`src/rtl/multi_alarm_ctrl.sv`:
```
// multi_alarm_ctrl: N_ALARM BCD mm:ss alarm slots, per-second match, lowest-index ring arbitration, snooze/timeout/minigame handshake.
// State and outputs update one cycle after their cause (rd_time is combinational); no backpressure, pulses act in the cycle they arrive.
module multi_alarm_ctrl #(
  parameter  int N_ALARM        = 4,
  parameter  int SNOOZE_MIN     = 5,
  parameter  int RING_TIMEOUT_S = 60,
  localparam int IDX_W          = $clog2(N_ALARM)
) (
  input  logic               MCLK,
  input  logic               RESET,
  input  logic               tick_1s,
  input  logic [15:0]        cur_time,
  input  logic               master_en,
  input  logic               wr_en,
  input  logic [IDX_W-1:0]   wr_idx,
  input  logic [15:0]        wr_time,
  input  logic               wr_arm,
  input  logic               btn_enter,
  input  logic               btn_snooze,
  input  logic               game_done,
  input  logic [IDX_W-1:0]   rd_idx,
  output logic [15:0]        rd_time,
  output logic [N_ALARM-1:0] armed,
  output logic [N_ALARM-1:0] pending,
  output logic               ring,
  output logic [IDX_W-1:0]   ring_idx,
  output logic               game_start,
  output logic               game_en,
  output logic               wr_err
);

  typedef enum logic [1:0] {S_IDLE, S_RING, S_GAME} state_t;

  state_t             r_state;
  logic [15:0]        r_time     [N_ALARM];
  logic [15:0]        r_snz_time [N_ALARM];
  logic [N_ALARM-1:0] r_armed;
  logic [N_ALARM-1:0] r_snoozed;
  logic [N_ALARM-1:0] r_pending;
  logic [IDX_W-1:0]   r_ring_idx;
  logic [7:0]         r_cnt;
  logic               r_ring;
  logic               r_game_en;
  logic               r_game_start;
  logic               r_wr_err;

  state_t             w_state_nxt;
  logic [15:0]        w_time_nxt     [N_ALARM];
  logic [15:0]        w_snz_time_nxt [N_ALARM];
  logic [N_ALARM-1:0] w_armed_nxt;
  logic [N_ALARM-1:0] w_snz_nxt;
  logic [N_ALARM-1:0] w_pend_nxt;
  logic [N_ALARM-1:0] w_match;
  logic [IDX_W-1:0]   w_ring_idx_nxt;
  logic [IDX_W-1:0]   w_low_idx;
  logic [7:0]         w_cnt_nxt;
  logic               w_start;
  logic               w_wr_ok;
  logic               w_hit_ring;
  logic [7:0]         w_ring_sec;
  logic [6:0]         w_min_bin;
  logic [6:0]         w_min_add;
  logic [6:0]         w_min_mod;
  logic [15:0]        w_snz_val;
  logic [15:0]        w_rd_time;

  assign w_wr_ok = wr_en && (wr_time[15:12] <= 4'd5) && (wr_time[11:8] <= 4'd9) &&
                   (wr_time[7:4] <= 4'd5) && (wr_time[3:0] <= 4'd9);
  assign w_hit_ring = w_wr_ok && (wr_idx == r_ring_idx) && (r_state != S_IDLE);

  always_comb begin
    w_match = '0;
    for (int i = 0; i < N_ALARM; i++) begin
      w_match[i] = tick_1s & master_en & r_armed[i] &
                   ((r_snoozed[i] ? r_snz_time[i] : r_time[i]) == cur_time);
    end
  end

  // Snooze target: current minute plus SNOOZE_MIN in binary, wrapped at 60, back to BCD; seconds from the stored alarm.
  always_comb begin
    w_ring_sec = '0;
    w_rd_time  = '0;
    for (int i = 0; i < N_ALARM; i++) begin
      if (r_ring_idx == IDX_W'(i)) w_ring_sec = r_time[i][7:0];
      if (rd_idx == IDX_W'(i))     w_rd_time  = r_time[i];
    end
    w_min_bin = 7'(cur_time[15:12]) * 7'd10 + 7'(cur_time[11:8]);
    w_min_add = w_min_bin + 7'(SNOOZE_MIN);
    w_min_mod = (w_min_add >= 7'd60) ? (w_min_add - 7'd60) : w_min_add;
    w_snz_val = {4'(w_min_mod / 7'd10), 4'(w_min_mod % 7'd10), w_ring_sec};
  end

  always_comb begin
    w_pend_nxt     = r_pending | w_match;
    w_snz_nxt      = r_snoozed;
    w_armed_nxt    = r_armed;
    w_time_nxt     = r_time;
    w_snz_time_nxt = r_snz_time;
    w_state_nxt    = r_state;
    w_ring_idx_nxt = r_ring_idx;
    w_cnt_nxt      = r_cnt;
    w_start        = 1'b0;
    w_low_idx      = '0;

    for (int i = 0; i < N_ALARM; i++) begin
      if (w_wr_ok && (wr_idx == IDX_W'(i))) begin
        w_time_nxt[i]  = wr_time;
        w_armed_nxt[i] = wr_arm;
        w_snz_nxt[i]   = 1'b0;
        w_pend_nxt[i]  = 1'b0;
      end
    end

    // IDLE arbitrates on this cycle's matches too, so ring rises together with the pending bit.
    for (int i = N_ALARM - 1; i >= 0; i--) begin
      if (w_pend_nxt[i]) w_low_idx = IDX_W'(i);
    end

    if (!master_en) begin
      w_pend_nxt  = '0;
      w_state_nxt = S_IDLE;
    end else begin
      case (r_state)
        S_IDLE: begin
          if (|w_pend_nxt) begin
            w_state_nxt    = S_RING;
            w_ring_idx_nxt = w_low_idx;
            w_cnt_nxt      = '0;
          end
        end
        S_RING: begin
          if (w_hit_ring) begin
            w_state_nxt = S_IDLE;
          end else if (btn_enter) begin
            w_state_nxt = S_GAME;
            w_start     = 1'b1;
          end else if (btn_snooze) begin
            w_snz_time_nxt[r_ring_idx] = w_snz_val;
            w_snz_nxt[r_ring_idx]      = 1'b1;
            w_pend_nxt[r_ring_idx]     = 1'b0;
            w_state_nxt                = S_IDLE;
          end else if (tick_1s) begin
            if ((r_cnt + 8'd1) == 8'(RING_TIMEOUT_S)) begin
              w_pend_nxt[r_ring_idx] = 1'b0;
              w_snz_nxt[r_ring_idx]  = 1'b0;
              w_state_nxt            = S_IDLE;
            end else begin
              w_cnt_nxt = r_cnt + 8'd1;
            end
          end
        end
        S_GAME: begin
          if (w_hit_ring) begin
            w_state_nxt = S_IDLE;
          end else if (game_done) begin
            w_pend_nxt[r_ring_idx] = 1'b0;
            w_snz_nxt[r_ring_idx]  = 1'b0;
            w_state_nxt            = S_IDLE;
          end
        end
        default: w_state_nxt = S_IDLE;
      endcase
    end
  end

  always_ff @(posedge MCLK) begin
    if (RESET) begin
      for (int i = 0; i < N_ALARM; i++) begin
        r_time[i]     <= '0;
        r_snz_time[i] <= '0;
      end
      r_armed      <= '0;
      r_snoozed    <= '0;
      r_pending    <= '0;
      r_state      <= S_IDLE;
      r_ring_idx   <= '0;
      r_cnt        <= '0;
      r_ring       <= 1'b0;
      r_game_en    <= 1'b0;
      r_game_start <= 1'b0;
      r_wr_err     <= 1'b0;
    end else begin
      r_time       <= w_time_nxt;
      r_snz_time   <= w_snz_time_nxt;
      r_armed      <= w_armed_nxt;
      r_snoozed    <= w_snz_nxt;
      r_pending    <= w_pend_nxt;
      r_state      <= w_state_nxt;
      r_ring_idx   <= w_ring_idx_nxt;
      r_cnt        <= w_cnt_nxt;
      r_ring       <= (w_state_nxt == S_RING);
      r_game_en    <= (w_state_nxt == S_GAME);
      r_game_start <= w_start;
      r_wr_err     <= wr_en & ~w_wr_ok;
    end
  end

  assign rd_time    = w_rd_time;
  assign armed      = r_armed;
  assign pending    = r_pending;
  assign ring       = r_ring;
  assign ring_idx   = r_ring_idx;
  assign game_start = r_game_start;
  assign game_en    = r_game_en;
  assign wr_err     = r_wr_err;

endmodule

```
`config.mk`:
```
export PLATFORM = asap7
export DESIGN_NAME = multi_alarm_ctrl
export DESIGN_NICKNAME = d
export VERILOG_FILES = /design/src/rtl/multi_alarm_ctrl.sv
export SDC_FILE = /design/constraint.sdc
export NUM_CORES = 1
export LEC_CHECK = 0
export BUFFER_PORTS_ARGS = -buffer_cell BUFx2_ASAP7_75t_R
export CORE_UTILIZATION = 50
export CORNER = WC
export DETAILED_ROUTE_END_ITERATION = 10
export GPL_TIMING_DRIVEN = 1
export MAX_ROUTING_LAYER = M5
export PLACE_DENSITY = 0.7
export SETUP_SLACK_MARGIN = 5.0
export SYNTH_ARGS = -nofsm -noshare
export SYNTH_HDL_FRONTEND = slang
export SYNTH_SLANG_ARGS = --single-unit
```
`constraint.sdc`:
```
# times in ps, capacitances in fF
create_clock -name MCLK -period 1080 [get_ports MCLK]
set_input_delay 162 -clock MCLK [delete_from_list [all_inputs] [get_ports MCLK]]
set_output_delay 162 -clock MCLK [all_outputs]
set_load 1 [all_outputs]
```
==> run metrics, run 1 <==
post-synthesis cell area 155.3 sq um; startpoint types primary input; Post-DP HPWL 2764 microns; DIE WIDTH 19.62 microns; Pins Over Slew Limit 0; wl on M2 1453 microns; most frequent cells after synthesis 191 x BUFx2, 150 x DFFHQNx1, 149 x AO21x1, 135 x OA211x2, 115 x NAND2x1; type of the worst setup path in -> reg; CTS tree built; CP required 1190 ps; static leakage power 2119 nW; non-filler instance count after layout 1369; vias 11.56k; gr ovfl total 0; FMAX 1193 MHz; top cells by area, synth DFFHQNx1 28%, OA211x2 10%, BUFx2 9.0%; HP Class in -> reg; IO buf count 74; I/O pin count 75; Synth Register Bits 150; ant diodes 0; Post-Syn Area per Cell 0.1184 sq um; fin crit share 77.63%; P&R area growth vs syn 1.812%; Routability Congestion 0.6703; min cycle time layout 838.4 ps; full die area 385.1 sq um; Seq/Total Area, Yosys 28.16%; Synth Instances 1312; Placed Cells 1337; # setup viols final 0; Antenna Nets Post-Route 0; Synth async-reset ratio 0%; M4 wire len 386 microns; post-synth top area share 28.16%; RSZ-0062 raised after global routing false; post-CTS sizing 0; Clock transition at path regs 27 ps; Post-synth top flop DFFHQNx1; status finished clean; Tot Pwr 0.3412 mW; # fillers 1533; Worst Skew 9.250 ps; starting density of the core 51.21%; maximum clock insertion buffer count 2; leading area contributor after synthesis DFFHQNx1; hold buffer count at cts 0; vias in the first global route 10.25k; initial drt markers 308; Crit Path Max Fanout 9; VDD IR-drop max 1018 uV; root buf cell BUFx4; clk sinks 150; Clock Latency Late Sink 129 ps; pwr dens 2158 nW/um^2; M3 routed WL 1893 microns; final WL 3822 microns; Residual DRC 0; wire length per cell 2.792 microns; post-synth net total 1359; Slew @ Worst Pin 244.3 ps; buffer count from post-CTS setup fixing 0; total negative setup slack 0 ps; Synth cell types 40; global-route wire length before repair 5736 microns; Rel. slew slack 23.65%; CTS H-tree lvls 4; DRT Pass-1 Iters 4; final-stage net count 1275; max cap viols 0; site row count 64; Crit. End Element register; Num CTS Buffers 17; Synth warnings 1; Total Routing Usage GR 15.48%; fraction of layout cells with a size suffix above 1 40.13%; Vias/cell 8.440; largest net degree at the start of global routing 79; Hold Vio Cnt, Final 0; Arr. time, crit path 949 ps; highest routing layer actually used M5; core area 303.3 sq um; top-count cell post-synth BUFx2; Die Y 19.62 microns
==> state kept, by name (all words and copies together), names as in the netlist <==
name,count
armed,4
game_start,1
pending,4
r_cnt,8
r_snoozed,4
r_snz_time,60
r_state,2
r_time,64
ring_idx,2
wr_err,1
==> power breakdown <==
part | internal [mW] | switching, mW
registers | 0.130 | 0.000400
clock network | 0.0813 | 0.0586
logic | 0.0301 | 0.0385
==> cell usage in the layout (no fill, tap or decap), drive strengths merged, types with 4 or more instances in the layout <==
| cell | count |
|---|---|
| AND2 | 96 |
| DFFHQN | 150 |
| AO221 | 7 |
| NAND2 | 116 |
| AO32 | 6 |
| AOI21 | 18 |
| INV | 104 |
| AOI22 | 4 |
| AOI211 | 10 |
| NOR2 | 39 |
| OA211 | 135 |
| OR2 | 18 |
| OA31 | 8 |
| OR3 | 36 |
| AO33 | 5 |
| XOR2 | 39 |
| BUF | 114 |
| OR4 | 17 |
| AND3 | 41 |
| AO31 | 8 |
| OAI21 | 8 |
| AND4 | 35 |
| NAND3 | 4 |
| OA22 | 4 |
| XNOR2 | 30 |
| OA21 | 21 |
| AO21 | 149 |
| AND5 | 5 |
==> area by class of cell <==
| class | instances | area [sq um] | share of cell area (%) |
|---|---|---|---|
| timing repair buffer | 93 | 6.838 | 4.325 |
| clock inverter | 11 | 1.793 | 1.134 |
| tap | 128 | 3.732 | 2.361 |
| multi-input combinational | 870 | 92.87 | 58.74 |
| inverter | 96 | 4.243 | 2.683 |
| clock buffer | 21 | 4.884 | 3.089 |
| sequential | 150 | 43.75 | 27.67 |
==> worst max-delay path, stage by stage <==
cell and delay [ps]:
BUFx2 40, INVx1 68, FAx1 69, AND2x2 54, INVx1 19, FAx1 38
XOR2x2 68, AND3x1 53, AND2x2 46, AO22x1 40, OR4x1 95, OA21x2 54
OR4x1 73, AO33x2 66
==> through the flow <==
| stage | instance area (sq um) | hold slack [ps] | util [%] | worst slack [ps] |
|---|---|---|---|---|
| 6_report | 158.1 | 58.02 | 52.14 | 241.6 |
| 5_1_grt | 158.1 | 52.65 | 52.14 | 221.8 |
| 3_3_place_gp | 151.4 | 99.95 | 49.94 | 138.4 |
| 3_5_place_dp | 151.4 | 100.7 | 49.94 | 123.5 |
| 2_1_floorplan | 155.3 | 94.31 | - | 211.9 |
| 4_1_cts | 158.1 | 56.33 | 52.14 | 249.1 |
==> logic make-up after synthesis <==
family | after synthesis | share of synthesized area (%)
AND/OR/NAND/NOR | 407 | 23.74
AO/OA/AOI/OAI | 390 | 28.49
buffers and inverters | 292 | 12.04
flip-flops | 150 | 28.16
XOR/XNOR | 69 | 7.135
adder cells (fa/ha/maj) | 4 | 0.4318
==> path summary, 6_finish.rpt <==
path | startpoint | depth (start not counted) | slack [ps] | end
max reg2reg | r_snoozed[3] | 10 | 268 | r_cnt[0]
min | wr_en | 2 | 58 | wr_err
min reg2reg | r_snz_time[30] | 2 | 101 | r_snz_time[30]
max | cur_time[12] | 14 | 242 | r_snz_time[44]
==> metal layers <==
| metal | vias to the layer above | track usage [%] |
|---|---|---|
| M1 | 4292 | - |
| M2 | 6356 | 27.88 |
| M3 | 819 | 24.44 |
| M4 | 88 | 2.637 |
| M5 | 0 | 2.626 |
| M6 | 0 | - |
| M7 | - | - |
(Power assumes the default switching activity.)
==> run 2, diff against run 1 <==
--- a/config.mk
+++ b/config.mk
@@ -11,7 +11,7 @@
 export DETAILED_ROUTE_END_ITERATION = 10
 export GPL_TIMING_DRIVEN = 1
 export MAX_ROUTING_LAYER = M5
-export PLACE_DENSITY = 0.7
+export PLACE_DENSITY = 0.72
 export SETUP_SLACK_MARGIN = 5.0
 export SYNTH_ARGS = -nofsm -noshare
 export SYNTH_HDL_FRONTEND = slang
==> constraint.sdc (replaced) <==
# times in ps, capacitances in fF
create_clock -name MCLK -period 760 [get_ports MCLK]
set_input_delay 114 -clock MCLK [delete_from_list [all_inputs] [get_ports MCLK]]
set_output_delay 114 -clock MCLK [all_outputs]
set_load 1 [all_outputs]
==> run 2 against run 1 <==
Against the previous run: clock power grew 32%; non-clock buffer count grew 58; die area is the same; worst setup slack lost 170 ps; critical path depth shrank 4; sequential power grew 42%; largest cell class unchanged; largest power group is now registers.
==> run metrics, run 2 (synthesis gave the netlist of run 1 again) <==
CTS tree built; Slew @ Worst Pin 268.3 ps; HP Class in -> reg; global-route wire length before repair 5653 microns; Arr. time, crit path 791 ps; fraction of layout cells with a size suffix above 1 43.26%; Largest regs r_time (64), r_snz_time (60), r_cnt (8); hold buffer count at cts 0; Post-DP HPWL 2769 microns; site row count 64; Total Routing Usage GR 15.22%; Crit Path Max Fanout 16; largest net degree at the start of global routing 86; FMAX 1445 MHz; fin worst setup slack 68.09 ps; static leakage power 2191 nW; Pins Over Slew Limit 0; Vias/cell 8.207; max cap viols 0; vias 11.71k; Final Cell Area 163.6 sq um; Hold Vio Cnt, Final 0; Placed Cells 1395; I/O pin count 75; Clock transition at path regs 28 ps; buffer count from post-CTS setup fixing 0; RSZ-0062 raised after global routing false; VDD IR-drop max 1366 uV; number of flip-flops under the largest register name 64; final-stage net count 1333; root buf cell BUFx4; # setup viols final 0; initial drt markers 301; DIE WIDTH 19.62 microns; starting density of the core 51.21%; full die area 385.1 sq um; final WL 3763 microns; DRT Pass-1 Iters 5; P&R area growth vs syn 5.313%; CP required 859 ps; DP Worst Slack -17.92 ps; Clock Latency Late Sink 129 ps; Routability Congestion 0.6842; fin crit share 91.04%; Die Y 19.62 microns; non-filler instance count after layout 1427; maximum clock insertion buffer count 2; placed cell areas 156.4 sq um; most frequent cells in the layout 149 x AO21x1, 149 x DFFHQNx1, 135 x OA211x2; pwr dens 2948 nW/um^2; Antenna Nets Post-Route 0; vias in the first global route 10.26k; Top reg by flops r_time; core area 303.3 sq um; CTS H-tree lvls 4; startpoint types register; gr ovfl total 0; Crit. End Element register; IO buf count 74; status finished clean; Num CTS Buffers 17; min cycle time layout 691.9 ps; Worst Skew 9.188 ps; ant diodes 0; post-CTS sizing 0; Residual DRC 0; type of the worst setup path reg -> reg; clk sinks 150; wire length per cell 2.637 microns; Rel. slew slack 16.15%
[run 2: changes by cell type in the layout (fill, tap and decap cells not counted), moves of 2 or more]
cell	change
BUFx2	+43
BUFx24	-2
BUFx3	+8
BUFx6f	+6
CKINVDCx5p33	+2
CKINVDCx8	+2
INVx1	-4
INVx2	+3
INVx5	-2
[run 2: worst paths after layout]
path,start,end,slack (ps),cells past startpoint
max reg2reg,r_snoozed[3],r_cnt[0],68,10
min reg2reg,r_time[55],r_time[55],102,2
max,r_snoozed[3],r_cnt[0],68,10
min,wr_en,wr_err,9,2
[run 2: final cells by class]
class	count	area, sq um
clock inverters	13	3.106
fillers	1471	139.7
inverters	96	4.389
flip-flops and latches	150	43.75
well taps	128	3.732
repair buffers	151	11.66
multi-input cells	870	92.90
clock buffers	19	4.010
[run 2: power breakdown]
part           internal, mW  total, mW  leakage [nW]  switching, mW
Clock                0.0975      0.185           110         0.0871
Sequential            0.185      0.186           376       0.000598
Combinational        0.0528      0.112          1700         0.0571
[run 2: worst max-delay path, cell delays in order (launching register included)]
cell and delay (ps):
DFFHQNx1 109, INVx1 98, OA211x2 104, AO21x1 35
AND4x1 27, AND4x1 31, OA21x2 43, OR4x1 64
AO21x1 78, AND3x1 47, AOI211x1 21
[run 2: through the flow]
stage / total power, mW / utilization [%] / hold slack [ps] / TNS (ps)
2_1_floorplan: 0.2776 / - / 94.31 / -151.9
3_3_place_gp: 0.3020 / 51.59 / 99.66 / -80.12
3_5_place_dp: 0.3024 / 51.59 / 99.61 / -202.3
4_1_cts: 0.4809 / 53.93 / 7.262 / 0
5_1_grt: 0.4929 / 53.93 / 3.273 / 0
6_report: 0.4821 / 53.93 / 9.221 / 0
[run 2: metal layers]
layer | vias to the layer above | wire (microns) | GRT usage [%]
M1 | 4408 | - | -
M7 | - | 0 | -
M5 | 0 | 84 | 2.351
M2 | 6428 | 1439 | 27.94
M6 | 0 | 0 | -
M3 | 783 | 1838 | 23.58
M4 | 93 | 400 | 2.789
==> run 3, diff against run 2 <==
--- a/config.mk
+++ b/config.mk
@@ -12,7 +12,9 @@
 export GPL_TIMING_DRIVEN = 1
 export MAX_ROUTING_LAYER = M5
 export PLACE_DENSITY = 0.72
+export RECOVER_POWER = 25
 export SETUP_SLACK_MARGIN = 5.0
+export SKIP_LAST_GASP = 1
 export SYNTH_ARGS = -nofsm -noshare
 export SYNTH_HDL_FRONTEND = slang
 export SYNTH_SLANG_ARGS = --single-unit
==> run 3 against run 2 <==
Against the previous run: the flow now finishes with violations (max-slew violations); die area did not move; critical path depth did not move; power barely moved; largest cell class unchanged; hold slack barely moved; wire length barely moved; clock power barely moved; combinational power barely moved.
==> run metrics, run 3 (synthesis gave the netlist of run 1 again) <==
CP delay by family, top compound AO/OA/AOI/OAI gates; root buf cell BUFx4; full die area 385.1 sq um; DP Worst Slack -17.92 ps; DIE WIDTH 19.62 microns; final hold slack 9.224 ps; initial drt markers 301; Slew @ Worst Pin 407.9 ps; vias in the first global route 10.26k; Worst Skew 9.189 ps; site row count 64; CTS tree built; static leakage power 2188 nW; largest net degree at the start of global routing 86; Tot Pwr 0.4820 mW; clk sinks 150; Routability Congestion 0.6842; failing checks max-slew violations; CTS H-tree lvls 4; fin crit share 91.03%; status finished, violations left; final WL 3764 microns; Antenna Nets Post-Route 0; HP Class in -> reg; wl on M2 1439 microns; hold buffer count at cts 0; global-route wire length before repair 5653 microns; vias 11.72k; Clock Latency Late Sink 129 ps; Vias/cell 8.210; pwr dens 2949 nW/um^2; Buf/Inv on CP 1; most frequent cells in the layout 149 x AO21x1, 149 x DFFHQNx1, 135 x OA211x2, 135 x BUFx2, 115 x NAND2x1; # fillers 1474; Reg area 43.75 sq um; core area 303.3 sq um; # setup viols final 0; fraction of layout cells with a size suffix above 1 43.19%; Die Y 19.62 microns; Critical-path top delay cell DFFHQNx1; startpoint types register; Post-DP HPWL 2769 microns; Total Routing Usage GR 15.22%; Crit Path Max Fanout 16; Crit. End Element register; Clock transition at path regs 28 ps; DRT Pass-1 Iters 5; CP Cell Sequence INVx1 -> OA211x2 -> AO21x1 -> AND4x1 -> AND4x1 -> OA21x2 -> OR4x1 -> AO21x1 -> AND3x1 -> AOI211x1; CP max stage delay 109 ps; min cycle time layout 691.8 ps; Pins Over Slew Limit 123; IO buf count 74; Rel. slew slack -27.47%; P&R area growth vs syn 5.248%; type of the worst setup path reg -> reg; RSZ-0062 raised after global routing false; Num CTS Buffers 17; CP required 859 ps; number of flip-flops under the largest register name 64; I/O pin count 75; Top reg by flops r_time; FMAX 1445 MHz; VDD IR-drop max 1366 uV; multi-input logic area 92.90 sq um; M3 routed WL 1839 microns; fin worst setup slack 68.17 ps; gr ovfl total 0; Residual DRC 0; total negative setup slack 0 ps; starting density of the core 51.21%; max cap viols 0; buffer count from post-CTS setup fixing 0; maximum clock insertion buffer count 2; post-CTS sizing 0; Largest regs r_time (64), r_snz_time (60), r_cnt (8); Arr. time, crit path 791 ps; Hold Vio Cnt, Final 0; M4 wire len 400 microns; final-stage net count 1333; wire length per cell 2.638 microns; ant diodes 0
-- run 3: path summary, 6_finish.rpt --
check	start	endpoint	slack, ps	cells after the start
worst max register to register	r_snoozed[3]	r_cnt[0]	68	10
worst min-delay path	wr_en	wr_err	9	2
worst min register to register	r_time[55]	r_time[55]	102	2
worst max-delay path	r_snoozed[3]	r_cnt[0]	68	10
-- run 3: final cells by class --
type | count | area share [%]
clock buffer | 19 | 2.453
clock inverter | 13 | 1.900
inverter | 96 | 2.667
multi-input combinational | 870 | 56.84
sequential | 150 | 26.77
tap | 128 | 2.283
timing repair buffer | 151 | 7.091
-- run 3: power breakdown --
part | switching [mW] | total [mW] | internal (mW) | leakage [nW]
logic | 0.0570 | 0.111 | 0.0527 | 1700
registers | 0.000598 | 0.186 | 0.185 | 376
clock network | 0.0871 | 0.185 | 0.0975 | 110
total | 0.145 | 0.482 | 0.335 | 2190
-- run 3: through the flow --
step	std cells	cell area, sq um	utilization, %
CTS	1427	163.6	53.93
finish	1427	163.5	53.90
global route	1427	163.5	53.90
global placement	1395	156.4	51.59
detailed placement	1395	156.4	51.59
floorplan	1312	155.7	-
-- run 3: routing by layer --
metal	share of wire (%)	vias up	GRT usage (%)
M7	0	-	-
M6	0	0	-
M5	2.2	0	2.351
M4	11	93	2.789
M3	49	783	23.58
M2	38	6431	27.94
M1	-	4408	-
